**src/rtl/demux_pkg.sv**
```systemverilog
`default_nettype none
// ============================================================================
//  Module      : demux_pkg
//  Description : Shared constants, types and helpers for the registered
//                1-to-4 demultiplexer (demux14_reg) and its slot sub-module.
//                Contents:
//                  NUM_OUT     - number of output slots
//                  SEL_W       - width of the destination select
//                  DEF_WIDTH   - default data width
//                  DEF_CNT_W   - default transfer-counter width
//                  slot_idx_t  - slot index type
//                  sel_onehot  - select-to-one-hot decode helper
//  Revision    : 1.0 - initial release
// ============================================================================
package demux_pkg;

  localparam int NUM_OUT   = 4;
  localparam int SEL_W     = 2;
  localparam int DEF_WIDTH = 8;
  localparam int DEF_CNT_W = 16;

  typedef logic [SEL_W-1:0] slot_idx_t;

  // One-hot decode of a slot index; bit N set selects slot N.
  function automatic logic [NUM_OUT-1:0] sel_onehot(input slot_idx_t idx);
    logic [NUM_OUT-1:0] v;
    v = '0;
    v[idx] = 1'b1;
    return v;
  endfunction

endpackage : demux_pkg
`default_nettype wire

```
**src/rtl/demux_slot.sv**
```systemverilog
`default_nettype none
// ============================================================================
//  Module      : demux_slot
//  Description : Single-entry output slot: one data register plus full flag.
//                A push loads din and sets full; a pop clears full unless a
//                push lands in the same cycle, in which case the new word
//                replaces the departing one and full stays set.
//  Ports       : clk    - rising-edge clock
//                reset  - synchronous active-high reset
//                push   - load din this cycle (caller guarantees room)
//                pop    - consumer takes the word this cycle
//                din    - incoming data word
//                dout   - held data word (last loaded value)
//                full   - slot holds a valid word
//  Revision    : 1.0 - initial release
// ============================================================================
module demux_slot #(
  parameter int WIDTH = demux_pkg::DEF_WIDTH
) (
  input  logic             clk,
  input  logic             reset,
  input  logic             push,
  input  logic             pop,
  input  logic [WIDTH-1:0] din,
  output logic [WIDTH-1:0] dout,
  output logic             full
);

  logic [WIDTH-1:0] r_data;
  logic             r_full;

  // Data register only changes on push, so dout keeps the last loaded value
  // after the slot is drained.
  always_ff @(posedge clk) begin
    if (reset) begin
      r_data <= '0;
    end else if (push) begin
      r_data <= din;
    end
  end

  // Push has priority over pop: a simultaneous push/pop keeps the slot full
  // for one-word-per-cycle throughput. A pop on an empty slot is a no-op.
  always_ff @(posedge clk) begin
    if (reset) begin
      r_full <= 1'b0;
    end else if (push) begin
      r_full <= 1'b1;
    end else if (pop && r_full) begin
      r_full <= 1'b0;
    end
  end

  assign dout = r_data;
  assign full = r_full;

endmodule : demux_slot
`default_nettype wire

```
**src/rtl/demux14_reg.sv**
```systemverilog
`default_nettype none
// ============================================================================
//  Module      : demux14_reg
//  Description : Registered 1-to-4 demultiplexer with valid/ready handshake.
//                A source word plus 2-bit select is steered into one of four
//                single-entry slots, each drained independently. Counts
//                accepted transfers in a wrapping counter.
//  Ports       : clk        - rising-edge clock
//                reset      - synchronous active-high reset
//                in         - source data word
//                s          - destination select (0..3 -> out0..out3)
//                in_valid   - source presents in/s this cycle
//                in_ready   - selected slot can accept (combinational)
//                out0..out3 - slot data, held while/after the slot is full
//                out_valid  - per-slot full flags
//                out_ready  - per-slot consumer take strobes
//                xfer_count - accepted-transfer count, wraps
//  Revision    : 1.0 - initial release
// ============================================================================
module demux14_reg #(
  parameter int WIDTH = demux_pkg::DEF_WIDTH,
  parameter int CNT_W = demux_pkg::DEF_CNT_W
) (
  input  logic             clk,
  input  logic             reset,
  input  logic [WIDTH-1:0] in,
  input  logic [1:0]       s,
  input  logic             in_valid,
  output logic             in_ready,
  output logic [WIDTH-1:0] out0,
  output logic [WIDTH-1:0] out1,
  output logic [WIDTH-1:0] out2,
  output logic [WIDTH-1:0] out3,
  output logic [3:0]       out_valid,
  input  logic [3:0]       out_ready,
  output logic [CNT_W-1:0] xfer_count
);

  import demux_pkg::*;

  slot_idx_t          w_sel;
  logic [NUM_OUT-1:0] w_sel_oh;
  logic [NUM_OUT-1:0] w_full;
  logic [NUM_OUT-1:0] w_push;
  logic               w_accept;
  logic [WIDTH-1:0]   w_dout [NUM_OUT];
  logic [CNT_W-1:0]   r_count;

  assign w_sel    = slot_idx_t'(s);
  assign w_sel_oh = sel_onehot(w_sel);

  // Ready looks only at the selected slot; a full slot can still accept when
  // its consumer drains it in the same cycle.
  assign in_ready = !w_full[w_sel] || out_ready[w_sel];
  assign w_accept = in_valid && in_ready;
  assign w_push   = w_accept ? w_sel_oh : '0;

  generate
    for (genvar n = 0; n < NUM_OUT; n++) begin : g_slot
      demux_slot #(
        .WIDTH (WIDTH)
      ) u_slot (
        .clk   (clk),
        .reset (reset),
        .push  (w_push[n]),
        .pop   (out_ready[n]),
        .din   (in),
        .dout  (w_dout[n]),
        .full  (w_full[n])
      );
    end
  endgenerate

  // Accepted-transfer counter; wraps naturally at 2^CNT_W.
  always_ff @(posedge clk) begin
    if (reset) begin
      r_count <= '0;
    end else if (w_accept) begin
      r_count <= r_count + 1'b1;
    end
  end

  assign out0       = w_dout[0];
  assign out1       = w_dout[1];
  assign out2       = w_dout[2];
  assign out3       = w_dout[3];
  assign out_valid  = w_full;
  assign xfer_count = r_count;

endmodule : demux14_reg
`default_nettype wire

```
**config.mk**
```make
export PLATFORM = asap7
export DESIGN_NAME = demux14_reg
export DESIGN_NICKNAME = d
export VERILOG_FILES = /design/src/rtl/demux_pkg.sv /design/src/rtl/demux_slot.sv /design/src/rtl/demux14_reg.sv
export SDC_FILE = /design/constraint.sdc
export NUM_CORES = 1
export LEC_CHECK = 0
export BUFFER_PORTS_ARGS = -buffer_cell BUFx3_ASAP7_75t_R
export CAP_MARGIN = 20
export CORE_MARGIN = 1
export CORE_UTILIZATION = 40
export CORNER = BC
export CTS_CLUSTER_SIZE = 8
export DETAILED_ROUTE_END_ITERATION = 16
export GPL_TIMING_DRIVEN = 0
export HOLD_SLACK_MARGIN = 12.0
export SLEW_MARGIN = 10
export SYNTH_ARGS = -nofsm -noshare
export SYNTH_HDL_FRONTEND = slang
export SYNTH_SLANG_ARGS = --single-unit
```
**constraint.sdc**
```tcl
# times in ps, capacitances in fF
create_clock -name clk -period 230 [get_ports clk]
set_input_delay 11.5 -clock clk [delete_from_list [all_inputs] [get_ports clk]]
set_output_delay 11.5 -clock clk [all_outputs]
set_load 1 [all_outputs]
```
==> results of run 1 <==
==> power by group through the flow <==
stage / clock network [mW] / logic [mW] / registers [mW]
finish: 0.153 / 0.117 / 0.364
global route: 0.163 / 0.124 / 0.365
CTS: 0.154 / 0.114 / 0.364
detailed placement: 0 / 0.101 / 0.377
global placement: 0 / 0.101 / 0.377
floorplan: 0 / 0.0629 / 0.376
==> through the flow <==
step | worst slack [ps] | area, µm²
6_report | 4.88 | 45.9
5_1_grt | 0.554 | 45.9
4_1_cts | 1.80 | 45.6
3_5_place_dp | 4.56 | 42.6
3_3_place_gp | 5.66 | 42.6
2_1_floorplan | 13.5 | 34.6
==> registers in the layout (all words and copies together), names as in the netlist <==
signal and count:
g_slot.u_slot.dout 32, g_slot.u_slot.full 4, xfer_count 16
==> path summary, 6_finish.rpt <==
check,start,end,slack (ps)
max reg2reg,xfer_count[1]$_SDFFE_PP0P_,xfer_count[13]$_SDFFE_PP0P_,5
max,xfer_count[1]$_SDFFE_PP0P_,xfer_count[13]$_SDFFE_PP0P_,5
min reg2reg,xfer_count[7]$_SDFFE_PP0P_,xfer_count[7]$_SDFFE_PP0P_,42
min,in[0],g_slot[2].u_slot.dout[0]$_SDFFE_PP0P_,13
==> layer usage <==
layer  up-vias  part of all wire  wire length (µm)  track usage
M6           0                 0                 0            0
M7           -                 0                 0            0
M3         152              0.46               360        0.147
M1        1133                 -                 -            -
M2        1454              0.40               311        0.171
M4          41             0.098                77       0.0321
M5           0             0.042                33       0.0227
==> critical path: cells and delay by family, from the launching register on <==
kind	cells	cell delay, ps
flip-flops	1	54
AO/OA/AOI/OAI	2	27
buffers and inverters	1	15
AND/OR/NAND/NOR	3	116
==> cells in the mapped netlist, types with 2 or more instances <==
cell type | number | share of area
INVx1 | 57 | 0.072
DFFHQNx1 | 52 | 0.44
OA211x2 | 37 | 0.12
AO21x1 | 22 | 0.056
NAND2x1 | 22 | 0.056
BUFx2 | 15 | 0.032
NOR2x1 | 12 | 0.030
OA21x2 | 9 | 0.027
OR4x1 | 6 | 0.018
OAI21x1 | 5 | 0.017
OR3x1 | 5 | 0.013
AND2x2 | 4 | 0.010
OR2x2 | 4 | 0.010
AOI21x1 | 3 | 0.010
BUFx3 | 3 | 0.0076
OR5x1 | 3 | 0.010
AND3x1 | 2 | 0.0051
AO211x2 | 2 | 0.013
AOI211x1 | 2 | 0.010
NOR3x1 | 2 | 0.0093
XNOR2x2 | 2 | 0.0093
==> cells by family after synthesis <==
| kind of cell | synth area share |
|---|---|
| xor gates and xnor gates | 0.00926 |
| buffers and inverters | 0.115 |
| and+or+nand+nor | 0.174 |
| DFF | 0.438 |
| AOI/OAI and AO/OA | 0.263 |
==> cell type report <==
| class | count | area [µm²] | area share |
|---|---|---|---|
| Clock buffer | 5 | 0.365 | 0.00794 |
| Sequential cell | 52 | 15.2 | 0.331 |
| Timing Repair Buffer | 105 | 8.69 | 0.189 |
| Tap cell | 68 | 1.98 | 0.0432 |
| Multi-Input combinational cell | 147 | 15.5 | 0.337 |
| Clock inverter | 3 | 0.219 | 0.00476 |
| Inverter | 57 | 2.49 | 0.0543 |
| Buffer | 19 | 1.50 | 0.0327 |
==> what timing repair did <==
| item | 4_1_cts | 5_1_grt |
|---|---|---|
| endpoints found under the setup margin | 0 | 1 |
| endpoints found under the hold margin | 42 | 2 |
| hold buffers | 33 | 1 |
| setup buffers | 0 | 3 |
| resized for setup | 0 | 2 |
==> flow_metrics.tcl, run 1 <==
set metrics [dict create \
    status "finished, final reports clean" \
    report.final.slew_viol_count 0 \
    wl_per_cell_um 1.71 \
    max_cap_violations 0 \
    syn_area_per_cell_um2 0.126 \
    path_max_fanout 8 \
    place_hpwl_um 556 \
    dr.pass1.iters 2 \
    critPathKind "register to register" \
    final_cells 456 \
    relSlewSlack 0.844 \
    fin_crit_ps 225 \
    crit_top_cell "OR5x1" \
    finalWirelength_um 782 \
    place_congestion 0.515 \
    timing.hold.ws_ps 12.5 \
    critPathMaxStageDelay_ps 54 \
    io_pins 70 \
    crit_arrival_ps 259 \
    vias 2780 \
    drt_iter0_markers 58 \
    cts-root-buf "BUFx2" \
    total_power_uw 635 \
    crit_path_cell_trace "OR4x2 > OR5x1 > AO21x1 > BUFx6f > OR5x1 > OAI21x1" \
    critPathLaunchType "register" \
    combPwrFrac 0.185 \
    clk_latency_ps 43 \
    grt_pass1_wl_um 1250 \
    final_common_cell "BUFx3" \
    clk_pin_slew_ps 37 \
    fin_util 0.542 \
    power.switching_uw 174 \
    synth_cells 275 \
    clockBufferDepth 2 \
    grt_pass1_vias 2647 \
    gr-usage-all-layers 0.0760 \
    die_h_um 11.3 \
    power_frac_clock 0.241 \
    hold_viol_final 0 \
    hp-class "primary input to register" \
    grt_setup_unrepaired "no" \
    cts.sink_count 52 \
    crit_slowest_cell "DFFHQNx2" \
    cts_tree "done" \
    switching_share 0.274 \
    skew_ps 4.07 \
    async_reset_ff_frac 0 \
    min_path_cells 4 \
    die_x_um 11.3 \
    tightest_slew_ps 49.8 \
    final_cell_mix "BUFx3, INVx1, BUFx2, DFFHQNx1, OA211x2" \
    reg2reg_depth 6 \
    nets 404 \
    ys_types 27 \
    p_per_area_nw_per_um2 13800 \
    ys_seq_area_frac 0.438 \
    finalSetupTns_ps 0 \
    ant_nets 0 \
    crit_required_ps 264 \
    cts_buffers 5 \
    synthFlopType "DFFHQNx1" \
    port-buffer-count 68 \
    yosysWarnings 1 \
    ys_ff_latch 52 \
    finalCritPeriodShare 0.979 \
    viasPerCell 6.10 \
    finalSetupViolations 0 \
    antennaDiodeCount 0 \
    fillers 459 \
    die_area_um2 128 \
    cp-end-kind "register" \
    areaGrowthSynthToFinish_pct 32.6 \
    placement_rows 34 \
    leakagePower_nw 29.7 \
    vdd_drop_max_uv 3490 \
    grt_max_degree 17 \
    overflow 0 \
    syn_nets 292 \
    start_util 0.409 \
    route.detailed.drc 0 \
    drive_gt1_frac 0.503 \
    core-area_um2 84.8 \
    place_inst 411 \
    seqPwrFrac 0.574 \
    cts_htree_levels 2 \
    syn_area_um2 34.6 \
    fmaxAchievable_mhz 4440 \
    intPower_uw 461 \
]
Power figures use the tool's default switching activity.
==> inputs of run 2 (changes only) <==
Settings changed: CAP_MARGIN 20 to unset, CELL_PAD_IN_SITES_DETAIL_PLACEMENT set to 1, CELL_PAD_IN_SITES_GLOBAL_PLACEMENT set to 2, CORE_UTILIZATION 40 to 33, PLACE_DENSITY_LB_ADDON set to 0.1.
==> flow_metrics.tcl, run 2 (same netlist as run 1, synthesis figures left out) <==
set metrics [dict create \
    critPathKind "register to register" \
    min_path_cells 4 \
    finalWirelength_um 810 \
    antennaDiodeCount 0 \
    final_cell_mix "BUFx3, INVx1, BUFx2, DFFHQNx1, OA211x2" \
    hold_viol_final 0 \
    placement_rows 37 \
    gr-usage-all-layers 0.0658 \
    skew_ps 3.23 \
    drt_iter0_markers 67 \
    cts_buffers 5 \
    path_max_fanout 8 \
    die_area_um2 150 \
    hp-class "primary input to register" \
    final_cells 464 \
    clk_latency_ps 42 \
    die_h_um 12.2 \
    place_inst 417 \
    crit_path_cell_trace "OR4x2 > OR5x1 > AO21x1 > BUFx6f > OR5x1 > OAI21x1" \
    crit_slowest_cell "DFFHQNx2" \
    wl_m2_um 322 \
    grt_pass1_wl_um 1260 \
    relSlewSlack 0.856 \
    fin_crit_ps 222 \
    place_congestion 0.515 \
    overflow 0 \
    cts.sink_count 52 \
    leakagePower_nw 29.9 \
    fillers 708 \
    die_x_um 12.2 \
    status "finished, final reports clean" \
    finalSetupTns_ps 0 \
    wl_per_cell_um 1.75 \
    grt_setup_unrepaired "no" \
    wl_m4_um 57 \
    grt_pass1_vias 2717 \
    tightest_slew_ps 46.2 \
    cts-root-buf "BUFx2" \
    io_pins 70 \
    nets 407 \
    max_cap_violations 0 \
    final_common_cell "BUFx3" \
    core-area_um2 102 \
    port-buffer-count 68 \
    largest_reg_flops 32 \
    report.final.slew_viol_count 0 \
    drive_gt1_frac 0.505 \
    cts_htree_levels 2 \
    vdd_drop_max_uv 3790 \
    vias 2724 \
    place_hpwl_um 599 \
    ant_nets 0 \
    areaGrowthSynthToFinish_pct 33.5 \
    critPathLaunchType "register" \
    reg2reg_depth 6 \
    dr.pass1.iters 3 \
    start_util 0.340 \
    critPathMaxStageDelay_ps 53 \
    wl_m3_um 390 \
    fmaxAchievable_mhz 4510 \
    cts_tree "done" \
    viasPerCell 5.87 \
    route.detailed.drc 0 \
    p_per_area_nw_per_um2 13600 \
    cp-end-kind "register" \
    crit_required_ps 263 \
    finalSetupViolations 0 \
    clk_pin_slew_ps 36 \
    crit_arrival_ps 255 \
    fin_util 0.454 \
    clockBufferDepth 2 \
    multi_input_area_um2 15.5 \
    crit_top_cell "OR5x1" \
    grt_max_degree 16 \
    total_power_uw 629 \
    seqCellArea_um2 15.2 \
    finalCritPeriodShare 0.964 \
]
run 2: changes by cell type in the layout (fill, tap and decap cells not counted):
cell,delta
BUFx3,+1
BUFx2,+2
INVx3,-1
run 2: worst paths after layout:
kind / slack (ps) / to / from
hold reg to reg: 43 / xfer_count[7]$_SDFFE_PP0P_ / xfer_count[7]$_SDFFE_PP0P_
hold / removal: 13 / g_slot[3].u_slot.dout[2]$_SDFFE_PP0P_ / in[2]
setup reg to reg: 8 / xfer_count[13]$_SDFFE_PP0P_ / xfer_count[0]$_SDFFE_PP0P_
setup / recovery: 8 / xfer_count[13]$_SDFFE_PP0P_ / xfer_count[0]$_SDFFE_PP0P_
run 2: final cells by class:
cell class / count / area share
Clock inverter: 2 / 0.00315
Buffer: 19 / 0.0325
Sequential cell: 52 / 0.328
Clock buffer: 5 / 0.00788
Inverter: 57 / 0.0539
Multi-Input combinational cell: 147 / 0.335
Timing Repair Buffer: 108 / 0.193
Tap cell: 74 / 0.0466
run 2: per-stage QoR:
stage / instance area (µm²) / hold slack, ps / worst slack, ps
after detailed placement: 42.7 / 32.3 / 3.09
after global routing: 46.3 / 12.0 / 1.04
after CTS: 45.6 / 12.3 / 0.742
final: 46.3 / 13.3 / 8.21
after global placement: 42.7 / 32.1 / 3.76
after floorplan: 34.6 / 16.8 / 13.5
run 2: what timing repair did:
action | 4_1_cts | 5_1_grt
endpoints found under the hold margin | 42 | 10
hold buffers | 32 | 4
gates resized for setup | 0 | 2
endpoints found under the setup margin | 0 | 1
setup buffers | 0 | 4
run 2: report_power, final:
| group | switching, mW | total [mW] | leakage [nW] | internal [mW] |
|---|---|---|---|---|
| logic | 0.0511 | 0.119 | 21.0 | 0.0674 |
| registers | 0.00749 | 0.364 | 8.61 | 0.356 |
| clock network | 0.111 | 0.146 | 0.315 | 0.0352 |
run 2: worst max-delay path: cells and delay by family, from the launching register on:
family	cells	cell delay, ps
AO/OA/AOI/OAI	2	27
flip-flops	1	53
AND/OR/NAND/NOR	3	114
buffers and inverters	1	16
run 2: per-layer routing:
layer	GRT usage	part of all wire
M2	0.137	0.40
M3	0.137	0.48
M4	0.0241	0.070
M5	0.0227	0.047
M6	0	0
M7	0	0
==> inputs of run 3 (changes only) <==
Settings changed: CELL_PAD_IN_SITES_DETAIL_PLACEMENT 1 to unset, CELL_PAD_IN_SITES_GLOBAL_PLACEMENT 2 to unset, CORE_UTILIZATION 33 to 43, PLACE_DENSITY set to 0.68, PLACE_DENSITY_LB_ADDON 0.1 to unset.
==> flow_metrics.tcl, run 3 (same netlist as run 1, synthesis figures left out) <==
set metrics [dict create \
    drive_gt1_frac 0.506 \
    start_util 0.450 \
    place_inst 407 \
    drt_iter0_markers 59 \
    wl_per_cell_um 1.67 \
    leakagePower_nw 30.6 \
    crit_path_cell_trace "OR4x2 > OR5x1 > AO21x1 > BUFx6f > OR5x1 > OAI21x1" \
    relSlewSlack 0.847 \
    core-area_um2 77.0 \
    viasPerCell 6.14 \
    critPathLaunchType "register" \
    finalWirelength_um 765 \
    vdd_drop_max_uv 4820 \
    antennaDiodeCount 0 \
    grt_pass1_wl_um 1240 \
    die_x_um 11.0 \
    ant_nets 0 \
    hold_viol_final 0 \
    overflow 0 \
    path_max_fanout 8 \
    crit_arrival_ps 253 \
    cp-end-kind "register" \
    max_cap_violations 0 \
    finalSetupViolations 0 \
    cts.sink_count 52 \
    vias 2805 \
    route.detailed.drc 0 \
    cts_buffers 5 \
    placement_rows 32 \
    tightest_slew_ps 48.8 \
    hp-class "primary input to register" \
    finalCritPeriodShare 0.955 \
    multi_input_area_um2 15.5 \
    critPathKind "register to register" \
    report.final.slew_viol_count 0 \
    grt_max_degree 17 \
    final_common_cell "BUFx3" \
    crit_top_cell "OR5x1" \
    grt_setup_unrepaired "no" \
    critPathMaxStageDelay_ps 49 \
    place_congestion 0.533 \
    die_h_um 11.0 \
    seqCellArea_um2 15.2 \
    gr-usage-all-layers 0.0778 \
    io_pins 70 \
    place_hpwl_um 543 \
    dr.pass1.iters 3 \
    skew_ps 4.98 \
    finalSetupTns_ps 0 \
    status "finished, final reports clean" \
    clockBufferDepth 2 \
    crit_required_ps 263 \
    fin_crit_ps 220 \
    nets 409 \
    clk_pin_slew_ps 36 \
    fillers 435 \
    cts-root-buf "BUFx2" \
    crit_slowest_cell "DFFHQNx1" \
    largest_reg_flops 32 \
    cts_tree "done" \
    port-buffer-count 68 \
    clk_latency_ps 44 \
    areaGrowthSynthToFinish_pct 34.8 \
    final_cell_mix "BUFx3, BUFx2, INVx1, DFFHQNx1, OA211x2" \
    fmaxAchievable_mhz 4550 \
    die_area_um2 120 \
    p_per_area_nw_per_um2 15400 \
    cts_htree_levels 2 \
    final_cells 457 \
    grt_pass1_vias 2640 \
]
==> run 3: cell count changes in the layout (fill, tap and decap cells not counted), sizes merged <==
cell | previous run | this run
INV | 59 | 58
BUF | 132 | 136
==> run 3: layout make-up <==
| type | count | area share |
|---|---|---|
| buffer | 19 | 0.0322 |
| clock buffer | 7 | 0.0222 |
| clock inverter | 1 | 0.00156 |
| inverter | 57 | 0.0534 |
| multi-input combinational | 147 | 0.332 |
| sequential | 52 | 0.325 |
| tap | 64 | 0.0400 |
| timing repair buffer | 110 | 0.194 |
==> run 3: worst paths after layout <==
path / slack, ps / depth (start not counted) / endpoint / start
hold / removal: 14 / 4 / g_slot[3].u_slot.dout[6]$_SDFFE_PP0P_ / in[6]
hold reg to reg: 42 / 1 / xfer_count[7]$_SDFFE_PP0P_ / xfer_count[7]$_SDFFE_PP0P_
setup reg to reg: 10 / 6 / xfer_count[13]$_SDFFE_PP0P_ / xfer_count[3]$_SDFFE_PP0P_
setup / recovery: 10 / 6 / xfer_count[13]$_SDFFE_PP0P_ / xfer_count[3]$_SDFFE_PP0P_
==> run 3: what timing repair did <==
item	4_1_cts	5_1_grt
endpoints found under the setup margin	0	1
setup buffers	0	4
hold endpoints to repair	42	7
hold buffers	33	5
resized for setup	0	1
==> run 3: per-layer routing <==
metal | vias to the layer above | GRT usage | share of wire | routed length (µm)
M2 | 1470 | 0.170 | 0.40 | 303
M5 | 0 | 0.0247 | 0.038 | 29
M4 | 38 | 0.0284 | 0.084 | 64
M3 | 154 | 0.156 | 0.48 | 367
M7 | - | 0 | 0 | 0
M1 | 1143 | - | - | -
M6 | 0 | 0 | 0 | 0
==> run 3: worst max-delay path, delay by kind of cell, from the launching register on <==
kind,cells,cell delay (ps)
and+or+nand+nor,3,116
AOI/OAI and AO/OA,2,27
DFF,1,49
buffers and inverters,1,15
==> run 3: metrics by stage <==
| step | cell area, µm² | util | total power [mW] | worst slack [ps] | hold slack (ps) |
|---|---|---|---|---|---|
| finish | 46.7 | 0.607 | 0.720 | 10.4 | 13.7 |
| CTS | 46.0 | 0.597 | 0.715 | 2.88 | 12.4 |
| global placement | 42.5 | 0.552 | 0.477 | 6.54 | 31.9 |
| global route | 46.7 | 0.607 | 0.738 | 4.63 | 12.4 |
| detailed placement | 42.5 | 0.552 | 0.478 | 5.70 | 32.4 |
| floorplan | 34.6 | - | 0.439 | 13.5 | 16.8 |
==> run 3: where the power goes <==
part           switching [mW]  internal (mW)  total, mW
clock                   0.117          0.120      0.237
sequential            0.00700          0.356      0.363
combinational          0.0519         0.0677      0.120
